File: src/rtl/uart_pkg.sv
// Shared types, constants and helpers for the UART transmit path.
package uart_pkg;

    localparam int unsigned UART_DATA_BITS = 8;

    typedef enum logic [1:0] {
        StIdle,
        StStart,
        StData,
        StStop
    } uart_state_e;

    function automatic int unsigned calc_bit_cycles(input int unsigned clk_freq,
                                                    input int unsigned baud_rate);
        return clk_freq / baud_rate;
    endfunction

endpackage

File: src/rtl/uart_transmitter_if.sv
// Byte write handshake into the UART transmitter: the system drives data/data_valid,
// the transmitter answers with ready.
interface uart_transmitter_if;
    import uart_pkg::*;

    logic [UART_DATA_BITS-1:0] data;
    logic                      data_valid;
    logic                      ready;

    modport master (
        output data,
        output data_valid,
        input  ready
    );

    modport slave (
        input  data,
        input  data_valid,
        output ready
    );

endinterface

File: src/rtl/uart_tx_fifo.sv
// Byte FIFO feeding the transmitter; pointers carry an extra wrap bit so full and
// empty can be told apart without a separate counter.
module uart_tx_fifo
    import uart_pkg::*;
#(
    parameter int unsigned fifo_depth_log2 = 2
) (
    input  logic                      clk,
    input  logic                      reset_n,
    input  logic [UART_DATA_BITS-1:0] data,
    input  logic                      wr_en,
    output logic [UART_DATA_BITS-1:0] q,
    input  logic                      rd_en,
    output logic                      empty,
    output logic                      full
);

    localparam int unsigned Depth = 1 << fifo_depth_log2;

    logic [fifo_depth_log2:0]  wr_ptr_q, wr_ptr_d;
    logic [fifo_depth_log2:0]  rd_ptr_q, rd_ptr_d;
    logic [UART_DATA_BITS-1:0] mem_q [Depth];
    logic                      do_wr, do_rd;

    assign empty = (wr_ptr_q == rd_ptr_q);
    assign full  = (wr_ptr_q[fifo_depth_log2] != rd_ptr_q[fifo_depth_log2]) &&
                   (wr_ptr_q[fifo_depth_log2-1:0] == rd_ptr_q[fifo_depth_log2-1:0]);
    assign q     = mem_q[rd_ptr_q[fifo_depth_log2-1:0]];

    assign do_wr = wr_en && !full;
    assign do_rd = rd_en && !empty;

    always_comb begin
        wr_ptr_d = wr_ptr_q;
        rd_ptr_d = rd_ptr_q;
        if (do_wr) wr_ptr_d = wr_ptr_q + 1'b1;
        if (do_rd) rd_ptr_d = rd_ptr_q + 1'b1;
    end

    always_ff @(posedge clk or negedge reset_n) begin
        if (!reset_n) begin
            wr_ptr_q <= '0;
            rd_ptr_q <= '0;
        end else begin
            wr_ptr_q <= wr_ptr_d;
            rd_ptr_q <= rd_ptr_d;
        end
    end

    // Storage needs no reset: contents are only visible once a pointer covers them.
    always_ff @(posedge clk) begin
        if (do_wr) mem_q[wr_ptr_q[fifo_depth_log2-1:0]] <= data;
    end

endmodule

File: src/rtl/uart_transmitter.sv
// 8N1 UART transmitter: FIFO-buffered bytes are shifted out LSB-first with one start
// and one stop bit; queued bytes follow each other with no idle gap.
module uart_transmitter
    import uart_pkg::*;
#(
    parameter int unsigned clk_freq        = 100000000,
    parameter int unsigned baud_rate       = 115200,
    parameter int unsigned fifo_depth_log2 = 2
) (
    input  logic               clk,
    input  logic               reset_n,
    uart_transmitter_if.slave  in_if,
    output logic               tx,
    output logic               busy
);

    localparam int unsigned BitCycles = calc_bit_cycles(clk_freq, baud_rate);
    localparam int unsigned CntW      = $clog2(BitCycles);
    localparam logic [CntW-1:0] CntLast = CntW'(BitCycles - 1);

    if (BitCycles < 2) begin : g_bit_cycles_check
        $error("uart_transmitter: clk_freq / baud_rate must be at least 2");
    end

    uart_state_e               state_q, state_d;
    logic [CntW-1:0]           cnt_q, cnt_d;
    logic [2:0]                bit_idx_q, bit_idx_d;
    logic [UART_DATA_BITS-1:0] shift_q, shift_d;
    logic                      tx_q, tx_d;
    logic                      busy_q, busy_d;

    logic [UART_DATA_BITS-1:0] fifo_q;
    logic                      fifo_empty, fifo_full, fifo_wr, fifo_rd;
    logic                      bit_end;

    assign in_if.ready = !fifo_full;
    assign fifo_wr     = in_if.data_valid && !fifo_full;

    uart_tx_fifo #(
        .fifo_depth_log2(fifo_depth_log2)
    ) u_fifo (
        .clk    (clk),
        .reset_n(reset_n),
        .data   (in_if.data),
        .wr_en  (fifo_wr),
        .q      (fifo_q),
        .rd_en  (fifo_rd),
        .empty  (fifo_empty),
        .full   (fifo_full)
    );

    assign bit_end = (cnt_q == CntLast);

    always_comb begin
        state_d   = state_q;
        cnt_d     = cnt_q;
        bit_idx_d = bit_idx_q;
        shift_d   = shift_q;
        fifo_rd   = 1'b0;
        if (state_q != StIdle) cnt_d = bit_end ? '0 : cnt_q + CntW'(1);

        case (state_q)
            StIdle: begin
                if (!fifo_empty) begin
                    fifo_rd = 1'b1;
                    shift_d = fifo_q;
                    cnt_d   = '0;
                    state_d = StStart;
                end
            end
            StStart: begin
                if (bit_end) begin
                    bit_idx_d = '0;
                    state_d   = StData;
                end
            end
            StData: begin
                if (bit_end) begin
                    shift_d   = {1'b0, shift_q[UART_DATA_BITS-1:1]};
                    bit_idx_d = bit_idx_q + 3'd1;
                    if (bit_idx_q == 3'd7) state_d = StStop;
                end
            end
            StStop: begin
                if (bit_end) begin
                    // Chain straight into the next start bit when more data is queued.
                    if (!fifo_empty) begin
                        fifo_rd = 1'b1;
                        shift_d = fifo_q;
                        state_d = StStart;
                    end else begin
                        state_d = StIdle;
                    end
                end
            end
            default: state_d = StIdle;
        endcase
    end

    always_comb begin
        tx_d = 1'b1;
        case (state_q)
            StStart: tx_d = 1'b0;
            StData:  tx_d = shift_q[0];
            default: tx_d = 1'b1;
        endcase
        busy_d = (state_q != StIdle) || !fifo_empty;
    end

    always_ff @(posedge clk or negedge reset_n) begin
        if (!reset_n) begin
            state_q   <= StIdle;
            cnt_q     <= '0;
            bit_idx_q <= '0;
            shift_q   <= '0;
            tx_q      <= 1'b1;
            busy_q    <= 1'b0;
        end else begin
            state_q   <= state_d;
            cnt_q     <= cnt_d;
            bit_idx_q <= bit_idx_d;
            shift_q   <= shift_d;
            tx_q      <= tx_d;
            busy_q    <= busy_d;
        end
    end

    assign tx   = tx_q;
    assign busy = busy_q;

endmodule

File: src/flat_wrapper.sv
// flat-port wrapper written by rule: the top's interface ports become plain ports
module uart_transmitter_flat import uart_pkg::*;
#(
    parameter int unsigned clk_freq        = 100000000,
    parameter int unsigned baud_rate       = 115200,
    parameter int unsigned fifo_depth_log2 = 2
)
  (clk, reset_n, tx, busy, in_if_data, in_if_data_valid, in_if_ready);
  uart_transmitter_if in_if_i ();
  input  logic clk;
  input  logic reset_n;
  output logic tx;
  output logic busy;
  input wire logic [$bits(in_if_i.data)-1:0] in_if_data;
  input wire logic [$bits(in_if_i.data_valid)-1:0] in_if_data_valid;
  output wire logic [$bits(in_if_i.ready)-1:0] in_if_ready;
  assign in_if_i.data = in_if_data;
  assign in_if_i.data_valid = in_if_data_valid;
  assign in_if_ready = in_if_i.ready;
  uart_transmitter #(.clk_freq(clk_freq), .baud_rate(baud_rate), .fifo_depth_log2(fifo_depth_log2)) u_core (.clk(clk), .reset_n(reset_n), .in_if(in_if_i), .tx(tx), .busy(busy));
endmodule
File: config.mk
export PLATFORM = asap7
export DESIGN_NAME = uart_transmitter_flat
export DESIGN_NICKNAME = d
export VERILOG_FILES = /design/src/rtl/uart_pkg.sv /design/src/rtl/uart_transmitter_if.sv /design/src/rtl/uart_tx_fifo.sv /design/src/rtl/uart_transmitter.sv /design/src/flat_wrapper.sv
export SDC_FILE = /design/constraint.sdc
export NUM_CORES = 1
export LEC_CHECK = 0
export BUFFER_PORTS_ARGS = -buffer_cell BUFx4_ASAP7_75t_R
export CAP_MARGIN = 20
export CORE_AREA = 2 2 12.4 11.6
export CORNER = BC
export CTS_CLUSTER_DIAMETER = 10
export DETAILED_ROUTE_END_ITERATION = 6
export DIE_AREA = 0 0 14.4 13.6
export GPL_ROUTABILITY_DRIVEN = 0
export PLACE_DENSITY_LB_ADDON = 0.3
export REMOVE_ABC_BUFFERS = 1
export SLEW_MARGIN = 20
export SYNTH_ARGS = -nofsm -noshare
export SYNTH_HDL_FRONTEND = slang
export SYNTH_SLANG_ARGS = --single-unit
File: constraint.sdc
# times in ps, capacitances in fF
create_clock -name clk -period 380 [get_ports clk]
set_input_delay 95 -clock clk [delete_from_list [all_inputs] [get_ports clk]]
set_output_delay 95 -clock clk [all_outputs]
set_load 3 [all_outputs]
## After elaboration in Yosys (flattened, before gate mapping)

Memories as Yosys holds them, arrays and structs flattened.
Cells that the tools add are included.

- Output and inout bits: 3
- RAM bits: 32
- Bits in latches: 0
- Input port bits: 11
- Memory bits (read-only): 0
- Memories kept: 1
- Flip-flop bits (word level): 31

Memories:

| memory | words | bits a word | read ports | clocked after memory_dff | wr ports | line | RTL |
|---|---|---|---|---|---|---|---|
| u_core.u_fifo.mem_q | 4 | 8 | 1 | 0 | 1 | uart_tx_fifo.sv:22 | `logic [UART_DATA_BITS-1:0] mem_q [Depth];` |

- Shift operators: 0
- Reduce and logical (&&, ||, !) cells: 14
- $lt $le $gt $ge: 0
- Mux-type cells: 24
- Div/mod/pow operators: 0
- Eq/ne operators: 13
- Multiply operators: 0
- Add/subtract/negate cells: 4
- Bitwise logic cells: 0

Operator list:

| operator | count |
|---|---|
| 2-to-1 mux 10 bit | 4 |
| 2-to-1 mux 8 bit | 3 |
| case mux 8 bit (3 select lines) | 1 |
| adder 10 x 1 -> 10 bit, second input constant | 1 |
| == test 10 bit, second input constant | 1 |
| 2-to-1 mux 2 bit | 5 |
| adder 3 x 1 -> 3 bit, second input constant | 3 |
| inequality test 2 x 1 -> 1 bit, second input constant | 4 |
| case mux 2 bit (4 select lines) | 1 |
| 2-to-1 mux 3 bit | 2 |
| case mux 3 bit (2 select lines) | 1 |
| AND reduction 3 bit | 2 |
| 2-to-1 mux 1 bit | 5 |
| AND reduction 5 bit | 1 |
| == test 2 bit, second input constant | 2 |
| logical AND 1 bit | 4 |
| case mux 1 bit (2 select lines) | 2 |
| nonzero test 2 bit | 2 |
| == test 3 bit | 1 |
| == test 3 bit, second input constant | 1 |
| nonzero test 3 bit | 1 |
| == test 2 x 1 -> 1 bit, second input constant | 1 |
| == test 2 bit | 1 |
| logical NOT 1 bit | 2 |
| other kinds (4) | 4 |

## Longest topological paths before layout

Gate-level depths: netlist of the first run.

- Depth in word-level cells: 7
- Gate-level depth with buffers: 8
- Depth with buffers taken out: 6

## By module

From an unflattened synthesis of the first run, not the netlist that was laid out.

- Cells, all modules: 372
- Area, all modules: 49.266 µm²

Modules (own cells, without submodules):

| module | area an instance (µm²) | times used | cells each |
|---|---|---|---|
| uart_tx_fifo | 27.994 | 1 | 216 |
| uart_transmitter | 21.272 | 1 | 156 |

## Worst setup path after synthesis of the first run

Ideal clock, no wire load.

- Path type: register to register
- From: register u_core.cnt_q[0]
- To: register u_core.u_fifo.rd_ptr_q[2]
- Data arrival time: 199.3 ps
- Path slack: 166.0 ps
- Stages on the path, launching flop included: 7
- Data required time: 365.3 ps
- Clock period less this slack: 214.0 ps
- Buffers on the path: 1
- Cells stage by stage: DFFASRHQNx1 OR2x2 OR5x1 BUFx3 OA21x2 OR4x1 XOR2x2

- Cells in the longest elaborated chain, start to end: 4

RTL lines:

| what | line | RTL |
|---|---|---|
| from (decl) | uart_transmitter.sv:26 | `logic [CntW-1:0] cnt_q, cnt_d;` |
| from (signal assigned) | uart_transmitter.sv:120 | `cnt_q <= cnt_d;` |
| == test 10 bit | uart_transmitter.sv:52 | `assign bit_end = (cnt_q == CntLast);` |
| 2-to-1 mux 1 bit | uart_transmitter.sv:85 | `if (bit_end) begin` |
| case mux 1 bit (2 select lines) | uart_transmitter.sv:62 | `case (state_q)` |
| logical AND 1 bit | uart_tx_fifo.sv:31 | `assign do_rd = rd_en && !empty;` |
| to (signal assigned) | uart_tx_fifo.sv:46 | `rd_ptr_q <= rd_ptr_d;` |
| to (decl) | uart_tx_fifo.sv:21 | `logic [fifo_depth_log2:0] rd_ptr_q, rd_ptr_d;` |

Every way passes these cells.
A chain may end at the register's enable or synchronous reset.

## Worst setup path after layout of the first run

- From: register u_core.u_fifo.rd_ptr_q[1]
- To: output port in_if_ready

- Cells in the longest elaborated chain, start to end: 3

RTL lines:

| what | line | RTL |
|---|---|---|
| == test 2 bit | uart_tx_fifo.sv:27 | `(wr_ptr_q[fifo_depth_log2-1:0] == rd_ptr_q[fifo_depth_log2-1:0]);` |
| logical AND 1 bit | uart_tx_fifo.sv:26 | `assign full = (wr_ptr_q[fifo_depth_log2] != rd_ptr_q[fifo_depth_log2]) &&` |
| logical NOT 1 bit | uart_transmitter.sv:36 | `assign in_if.ready = !fifo_full;` |
| to (decl) | flat_wrapper.sv:16 | `output wire logic [$bits(in_if_i.ready)-1:0] in_if_ready;` |

Every way passes these cells.

==> results.toml, run 1 <==
[status]
run_status = "completed"

[flow_run]
maxCapViolations = 0

[die]
rows = 34
die_w_um = 14.40
core_um2 = 94.68
dieArea_um2 = 195.8
initial_utilization_pct = 50.05
ios = 14
die_h_um = 13.60

[clocking]
max-clock-path-buffers = 2
tritoncts = "built"
holdBufCountCts = 0
htree_levels = 3
root_buffer = "BUFx2"
clock_latency_ps = 47
numCtsBuffers = 9
cts.reportedPaths.clkPinSlew_ps = 27
postCtsResizedCells = 0
post-cts-setup-buffers = 0
clock-sinks = 63

[detailed_routing]
wl_per_cell_um = 1.765
drt-m2-wl_um = 353
wl_m3_um = 355
ant_nets = 0
drt-total-wl_um = 803
dr.first_iter.drc_count = 83
dr_wl_m4_um = 66
highest_layer = "M5"
vias = 3108
viasPerCell = 6.831
firstDrtPassIters = 3
drcViolationCount = 0

[layout]
fillers = 492
layoutNonFillerInstCount = 455
design_area_um2 = 52.43
antenna_cells = 0
multiInputGateArea_um2 = 22.61
area_growth_pct = 10.65
drive_above_1_share_pct = 21.45
regArea_um2 = 21.08
layout.nets = 393

[timing]
timing.fmax_mhz = 3469
max_slew_margin_pct = 66.37
worstMarginPinSlew_ps = 107.6
finalSetupViolations = 0
slew_viol_final = 0
timing.final.crit_share_pct = 75.85
rsz0062_at_grt = "no"
fin_skew_ps = 4.399
timing.final.ws_setup_ps = 91.77
finalHoldViolCount = 0
fin_crit_ps = 288.2
finalSetupTns_ps = 0

[placement]
hpwl_um = 553.4
dp_slack_ps = 114.8
dpl-instance-area_um2 = 50.14
io_buffers = 13
place_inst = 439

[worst_setup_path]
critPathLaunchType = "register"
path_cells = "XOR2x1 > OR3x1 > BUFx4"
r2r_start = "u_core.u_fifo.rd_ptr_q[1]"
critPathTopFamily = "flip-flops"
cp_slowest_cell = "DFFASRHQNx1"
worst_ep_arrival_time_ps = 193
path_class = "register to output port"
cp_slowest_stage_delay_ps = 72
end_kind = "output port"
crit_buf_inv = 1
required_ps = 285
path_max_fanout = 12
startpoint = "u_core.u_fifo.rd_ptr_q[1]"

[synthesis]
syn_avg_cell_area_um2 = 0.1366
synth_cell_types = 33
synth_warnings = 1
synthCells = 347
synth-seq-cells = 63
synth_area_um2 = 47.39
seq_area_frac_synth_pct = 44.49

[pwr]
p_sw_share_pct = 31.14
pwr_density_cell_nw_per_um2 = 17310
p_seq_share_pct = 43.1
power.switching_uw = 282.7
p_comb_share_pct = 29.7
p_int_uw = 625.1
clock_power_share_pct = 27.2
p_leak_uw = 0.03044
power.total_uw = 907.8
vdd_drop_max_v = 0.003944

[hold_path]
hp-class = "register to register"
holdCritStartpoint = "u_core.shift_q[3]"

[global_routing]
grt_max_degree = 37
first_global_vias = 2789
grt_pass1_wl_mm = 1.318
grt-ovfl-total = 0
grtUsageTotal_pct = 5.104
[placed cells by master, fill, tap and decap left out, types with 2 or more instances in the layout]
| cell type | instances |
|---|---|
| AND2x2 | 7 |
| AND3x1 | 22 |
| AND4x1 | 2 |
| AO21x1 | 45 |
| AO22x1 | 2 |
| AOI21x1 | 13 |
| BUFx12 | 2 |
| BUFx2 | 9 |
| BUFx24 | 2 |
| BUFx4 | 13 |
| DFFASRHQNx1 | 31 |
| DFFHQNx1 | 32 |
| INVx1 | 37 |
| INVx3 | 2 |
| NAND2x1 | 33 |
| NOR2x1 | 20 |
| OA211x2 | 16 |
| OA21x2 | 13 |
| OA31x2 | 2 |
| OAI21x1 | 8 |
| OR2x2 | 3 |
| OR3x1 | 16 |
| OR4x1 | 5 |
| OR5x1 | 3 |
| TIEHIx1 | 31 |
| XNOR2x2 | 6 |
| XOR2x1 | 2 |
| XOR2x2 | 2 |
[power groups by stage]
| stage | combinational (uW) | clock, uW | sequential [uW] |
|---|---|---|---|
| after floorplan | 238 | 0 | 394 |
| after global placement | 263 | 0 | 400 |
| after detailed placement | 267 | 0 | 400 |
| after CTS | 269 | 248 | 391 |
| after global routing | 283 | 256 | 395 |
| final | 270 | 247 | 391 |
[worst paths after layout]
check                                       endpoint  slack, ps  cells past startpoint
min reg2reg                        u_core.shift_q[3]         41                      1
min in group asynchronous            u_core.cnt_q[6]         52                      1
max                                      in_if_ready         92                      3
max in group asynchronous                  u_core.tx        285                      1
max reg2reg                u_core.u_fifo.mem_q[0][2]        128                      4
min                                u_core.shift_q[3]         41                      1
[per-layer routing]
layer	up-vias	track usage, %
M1	1207	-
M2	1733	12.72
M3	145	8.788
M4	23	1.533
M5	0	2.030
M6	0	0
M7	-	0
[synth_stat cells]
library cell | count | share of area, %
AND2x2 | 7 | 1.3
AND3x1 | 22 | 4.1
AND4x1 | 2 | 0.43
AO21x1 | 45 | 8.3
AO21x2 | 1 | 0.22
AO221x1 | 1 | 0.31
AO22x1 | 2 | 0.55
AO31x2 | 1 | 0.49
AOI21x1 | 13 | 3.2
BUFx12f | 1 | 0.55
BUFx2 | 10 | 1.5
BUFx3 | 6 | 1.1
BUFx6f | 3 | 0.92
DFFASRHQNx1 | 31 | 25
DFFHQNx1 | 32 | 20
INVx1 | 37 | 3.4
INVx3 | 1 | 0.15
NAND2x1 | 33 | 6.1
NOR2x1 | 20 | 3.7
OA211x2 | 16 | 3.9
OA21x2 | 13 | 2.8
OA22x2 | 1 | 0.31
OA31x2 | 2 | 0.92
OAI21x1 | 8 | 2.0
OR2x2 | 3 | 0.55
OR3x1 | 16 | 3.0
OR4x1 | 5 | 1.1
OR5x1 | 3 | 0.74
TIEHIx1 | 1 | 0.092
XNOR2x1 | 1 | 0.37
XNOR2x2 | 6 | 2.0
XOR2x1 | 2 | 0.74
XOR2x2 | 2 | 0.68
[stage by stage]
stage	hold WS [ps]	utilization (%)
after global routing	43.05	55.37
after floorplan	39.59	-
final	41.40	55.37
after global placement	40.62	52.96
after CTS	41.53	55.37
after detailed placement	41.00	52.96
[cell type report]
type	count	area share, %
flip-flops and latches	63	40.21
clock buffers	13	3.810
inverters	38	3.226
well taps	68	3.782
clock inverters	3	0.5562
multi-input cells	225	43.13
repair buffers	14	2.697
tie cells	31	2.586
[cell families (layout without fill, tap and decap cells)]
group | count (synthesis) | count (layout) | synth area share, %
other cells | 1 | 31 | 0.09231
xor+xnor | 11 | 11 | 3.815
flops | 63 | 63 | 44.49
simple gates | 111 | 111 | 20.89
buf+inv | 58 | 68 | 7.692
compound gates | 103 | 103 | 23.02
[flip-flops by register name, indices dropped and copies added (netlist names)]
signal and count:
u_core.tx 1, u_core.cnt_q 10, u_core.shift_q 8, u_core.u_fifo.rd_ptr_q 3, u_core.u_fifo.mem_q 32, u_core.u_fifo.wr_ptr_q 3, u_core.state_q 2, u_core.busy 1
u_core.bit_idx_q 3
(Power assumes the default switching activity.)
==> run 2: changes to the inputs <==
==> constraint.sdc (replaced) <==
# times in ps, capacitances in fF
create_clock -name clk -period 260 [get_ports clk]
set_input_delay 65 -clock clk [delete_from_list [all_inputs] [get_ports clk]]
set_output_delay 65 -clock clk [all_outputs]
set_load 3 [all_outputs]
==> results.toml, run 2 (synthesis gave the netlist of run 1 again) <==
[timing]
timing.fmax_mhz = 3999
slew_viol_final = 0
timing.final.crit_share_pct = 96.18
fin_skew_ps = 4.237
fin_crit_ps = 250.1
worstMarginPinSlew_ps = 66.32
max_slew_margin_pct = 79.28
finalHoldViolCount = 0
timing.final.ws_setup_ps = 9.929
rsz0062_at_grt = "no"
finalSetupViolations = 0

[die]
die_w_um = 14.40
initial_utilization_pct = 50.05
ios = 14
rows = 34
die_h_um = 13.60
core_um2 = 94.68
dieArea_um2 = 195.8

[worst_setup_path]
cp_slowest_cell = "DFFASRHQNx1"
path_cells = "XOR2x1 > OR3x1 > BUFx4"
worst_ep_arrival_time_ps = 185
required_ps = 195
regToRegSetupSlack_ps = 37
end_kind = "output port"
path_class = "register to output port"
cp_slowest_stage_delay_ps = 67
reg2reg_to = "u_core.u_fifo.rd_ptr_q[2]"
path_max_fanout = 7
r2r_start = "u_core.cnt_q[1]"
critPathTopFamily = "flip-flops"
r2r_cells = 5
critPathLaunchType = "register"
crit_buf_inv = 1

[global_routing]
grtUsageTotal_pct = 5.059
grt-ovfl-total = 0
grt_pass1_wl_mm = 1.297
first_global_vias = 2813
grt_max_degree = 32

[placement]
hpwl_um = 554.8
dpl-instance-area_um2 = 50.75
dp_slack_ps = 41.41
place_inst = 446
io_buffers = 13

[detailed_routing]
drt-total-wl_um = 795
viasPerCell = 6.473
dr.first_iter.drc_count = 74
firstDrtPassIters = 3
drcViolationCount = 0
vias = 3010
ant_nets = 0
wl_per_cell_um = 1.710

[layout]
largest_reg_flops = 32
drive_above_1_share_pct = 23.43
area_growth_pct = 11.97
finish.utilization_pct = 56.04
layout_commonest_cell = "AO21x1"
antenna_cells = 0
layout.nets = 403
layoutNonFillerInstCount = 465
layout_common_cells = "AO21x1 (45), INVx1 (37), NAND2x1 (33)"
design_area_um2 = 53.06

[pwr]
vdd_drop_max_v = 0.005338
pwr_density_cell_nw_per_um2 = 24410
p_leak_uw = 0.03138

[clocking]
root_buffer = "BUFx2"
cts.reportedPaths.clkPinSlew_ps = 24
clock_latency_ps = 46
postCtsResizedCells = 0
numCtsBuffers = 9
clock-sinks = 63
htree_levels = 3
holdBufCountCts = 0
max-clock-path-buffers = 2
tritoncts = "built"

[hold_path]
hp-class = "input pin to asynchronous set/reset pin"

[flow_run]
maxCapViolations = 0

[status]
run_status = "completed"
[run 2: cell types whose count changed in the layout (fill, tap and decap cells not counted), sizes merged]
cell / previous run / this run
BUF: 27 / 38
INV: 41 / 40
[run 2: metrics by stage]
| stage | total power, uW | setup TNS (ps) | hold WS [ps] |
|---|---|---|---|
| 2_1_floorplan | 923.7 | -1092 | 39.21 |
| 3_3_place_gp | 976.5 | 0 | 40.75 |
| 3_5_place_dp | 979.8 | 0 | 41.16 |
| 4_1_cts | 1298 | 0 | 24.79 |
| 5_1_grt | 1337 | 0 | 21.54 |
| 6_report | 1295 | 0 | 24.54 |
[run 2: power breakdown]
part           leakage [uW]  switching, uW  internal [uW]
clock               0.00171            142            185
sequential          0.00851           69.9            498
combinational        0.0212            189            211
total                0.0314            401            894
[run 2: how the worst max path moves through the flow]
| stage | start | to | slack (ps) | depth (start not counted) |
|---|---|---|---|---|
| global route | u_core.u_fifo.wr_ptr_q[0] | in_if_ready | 5 | 3 |
| CTS | u_core.u_fifo.rd_ptr_q[1] | in_if_ready | 3 | 3 |
| floorplan | u_core.u_fifo.rd_ptr_q[0] | u_core.u_fifo.mem_q[0][2] | -43 | 4 |
| detailed placement | u_core.cnt_q[1] | u_core.u_fifo.rd_ptr_q[2] | 41 | 5 |
| global placement | u_core.cnt_q[1] | u_core.u_fifo.rd_ptr_q[2] | 43 | 5 |
| finish | u_core.u_fifo.wr_ptr_q[0] | in_if_ready | 10 | 3 |
[run 2: repair_timing]
action,CTS,global route
setup endpoints to repair,0,1
hold endpoints to repair,0,0
setup buffers,0,3
[run 2: layout make-up]
cell class | count | area, um2
clock inverter | 2 | 0.1750
tie | 31 | 1.356
fill | 527 | 41.63
inverter | 38 | 1.691
multi-input combinational | 225 | 22.61
sequential | 63 | 21.08
tap | 68 | 1.983
timing repair buffer | 24 | 2.289
clock buffer | 14 | 1.866
[run 2: metal layers]
layer | vias up | track usage, % | routed length [um] | share of wire (%)
M5 | 0 | 2.239 | 26 | 3.3
M3 | 116 | 9.302 | 367 | 46
M2 | 1648 | 12.12 | 342 | 43
M7 | - | 0 | 0 | 0
M4 | 19 | 1.095 | 58 | 7.3
M6 | 0 | 0 | 0 | 0
M1 | 1227 | - | - | -
[run 2: worst reg2reg max path, stage delays in order, from the launching register on]
cell         delay, ps
DFFASRHQNx1         54
OR2x2               25
OR5x1               51
OA21x2              27
OR4x1               28
XOR2x2              25
==> run 3: changes to the inputs <==
--- a/config.mk
+++ b/config.mk
@@ -7,11 +7,13 @@
 export LEC_CHECK = 0
 export BUFFER_PORTS_ARGS = -buffer_cell BUFx4_ASAP7_75t_R
 export CAP_MARGIN = 20
-export CORE_AREA = 2 2 12.4 11.6
+export CELL_PAD_IN_SITES_DETAIL_PLACEMENT = 0
+export CELL_PAD_IN_SITES_GLOBAL_PLACEMENT = 1
+export CORE_AREA = 2 2 13 12.1
 export CORNER = BC
 export CTS_CLUSTER_DIAMETER = 10
 export DETAILED_ROUTE_END_ITERATION = 6
-export DIE_AREA = 0 0 14.4 13.6
+export DIE_AREA = 0 0 15 14.1
 export GPL_ROUTABILITY_DRIVEN = 0
 export PLACE_DENSITY_LB_ADDON = 0.3
 export REMOVE_ABC_BUFFERS = 1
==> results.toml, run 3 (synthesis gave the netlist of run 1 again) <==
[detailed_routing]
dr.first_iter.drc_count = 87
drcViolationCount = 0
wl_per_cell_um = 1.727
viasPerCell = 6.516
ant_nets = 0
drt-total-wl_um = 810
firstDrtPassIters = 4
vias = 3056

[clocking]
htree_levels = 3
clock_latency_ps = 46
holdBufCountCts = 0
cts.reportedPaths.clkPinSlew_ps = 15
postCtsResizedCells = 0
numCtsBuffers = 9
post-cts-setup-buffers = 0
clock-sinks = 63
max-clock-path-buffers = 2
root_buffer = "BUFx4"
tritoncts = "built"

[layout]
finish.utilization_pct = 50.33
antenna_cells = 0
design_area_um2 = 53.36
fillers = 569
largest_reg_flops = 32
layout_commonest_cell = "AO21x1"
layout_common_cells = "AO21x1 (45), INVx1 (38), NAND2x1 (33)"
layoutNonFillerInstCount = 469
layout.nets = 403
area_growth_pct = 12.62
drive_above_1_share_pct = 23.17

[worst_setup_path]
path_max_fanout = 7
end_kind = "output port"
worst_ep_arrival_time_ps = 183
path_cells = "XOR2x1 > OR3x1 > BUFx4"
crit_buf_inv = 1
critPathLaunchType = "register"
critPathTopFamily = "flip-flops"
cp_slowest_cell = "DFFASRHQNx1"
path_class = "register to output port"
required_ps = 195
cp_slowest_stage_delay_ps = 63

[flow_run]
maxCapViolations = 0

[timing]
timing.final.crit_share_pct = 95.25
max_slew_margin_pct = 78.02
fin_skew_ps = 3.349
finalSetupViolations = 0
fin_crit_ps = 247.7
rsz0062_at_grt = "no"
slew_viol_final = 0
finalHoldViolCount = 0
worstMarginPinSlew_ps = 70.34
timing.fmax_mhz = 4038

[hold_path]
hp-class = "input pin to asynchronous set/reset pin"

[global_routing]
grtUsageTotal_pct = 4.812
grt_max_degree = 32
grt_pass1_wl_mm = 1.330
first_global_vias = 2716
grt-ovfl-total = 0

[placement]
io_buffers = 13
dpl-instance-area_um2 = 51.19
hpwl_um = 586.2
place_inst = 453

[pwr]
power.total_uw = 1318
vdd_drop_max_v = 0.01289
p_leak_uw = 0.03150
pwr_density_cell_nw_per_um2 = 24700

[status]
run_status = "completed"

[die]
die_w_um = 15
ios = 14
initial_utilization_pct = 44.69
dieArea_um2 = 211.5
core_um2 = 106.0
rows = 36
die_h_um = 14.10
## run 3: power breakdown
part / internal (uW) / total, uW / switching (uW)
clock: 206 / 340 / 134
combinational: 214 / 408 / 193
sequential: 500 / 570 / 69.9
total: 921 / 1320 / 397
## run 3: worst paths after layout
check	start	depth (start not counted)	slack, ps	endpoint
min reg2reg	u_core.shift_q[1]	1	41	u_core.shift_q[1]
max reg2reg	u_core.cnt_q[1]	5	38	u_core.u_fifo.rd_ptr_q[2]
max in group asynchronous	reset_n	1	195	u_core.tx
max	u_core.u_fifo.rd_ptr_q[0]	3	12	in_if_ready
min	reset_n	1	27	u_core.cnt_q[6]
min in group clk	in_if_data[4]	2	38	u_core.u_fifo.mem_q[0][4]
## run 3: layout make-up
class	count	area (um2)	share of cell area, %
sequential	63	21.08	39.51
clock buffer	14	2.056	3.852
timing repair buffer	24	2.347	4.399
inverter	38	1.691	3.169
multi-input combinational	225	22.61	42.38
tap	72	2.100	3.934
clock inverter	2	0.1166	0.2186
tie	31	1.356	2.541
## run 3: stage by stage
step / hold WS, ps / TNS (ps) / setup WS (ps)
floorplan: 39.21 / -1092 / -43.26
global placement: 40.65 / 0 / 43.19
detailed placement: 40.98 / 0 / 41.26
CTS: 27.57 / 0 / 8.988
global route: 25.14 / 0 / 4.968
finish: 27.40 / 0 / 12.34
## run 3: metal layers
metal | global-route usage, % | wire length, um | up-vias
M7 | 0 | 0 | -
M6 | 0 | 0 | 0
M5 | 1.799 | 28 | 0
M4 | 1.510 | 54 | 23
M3 | 8.134 | 352 | 107
M2 | 12.23 | 374 | 1697
M1 | - | - | 1229
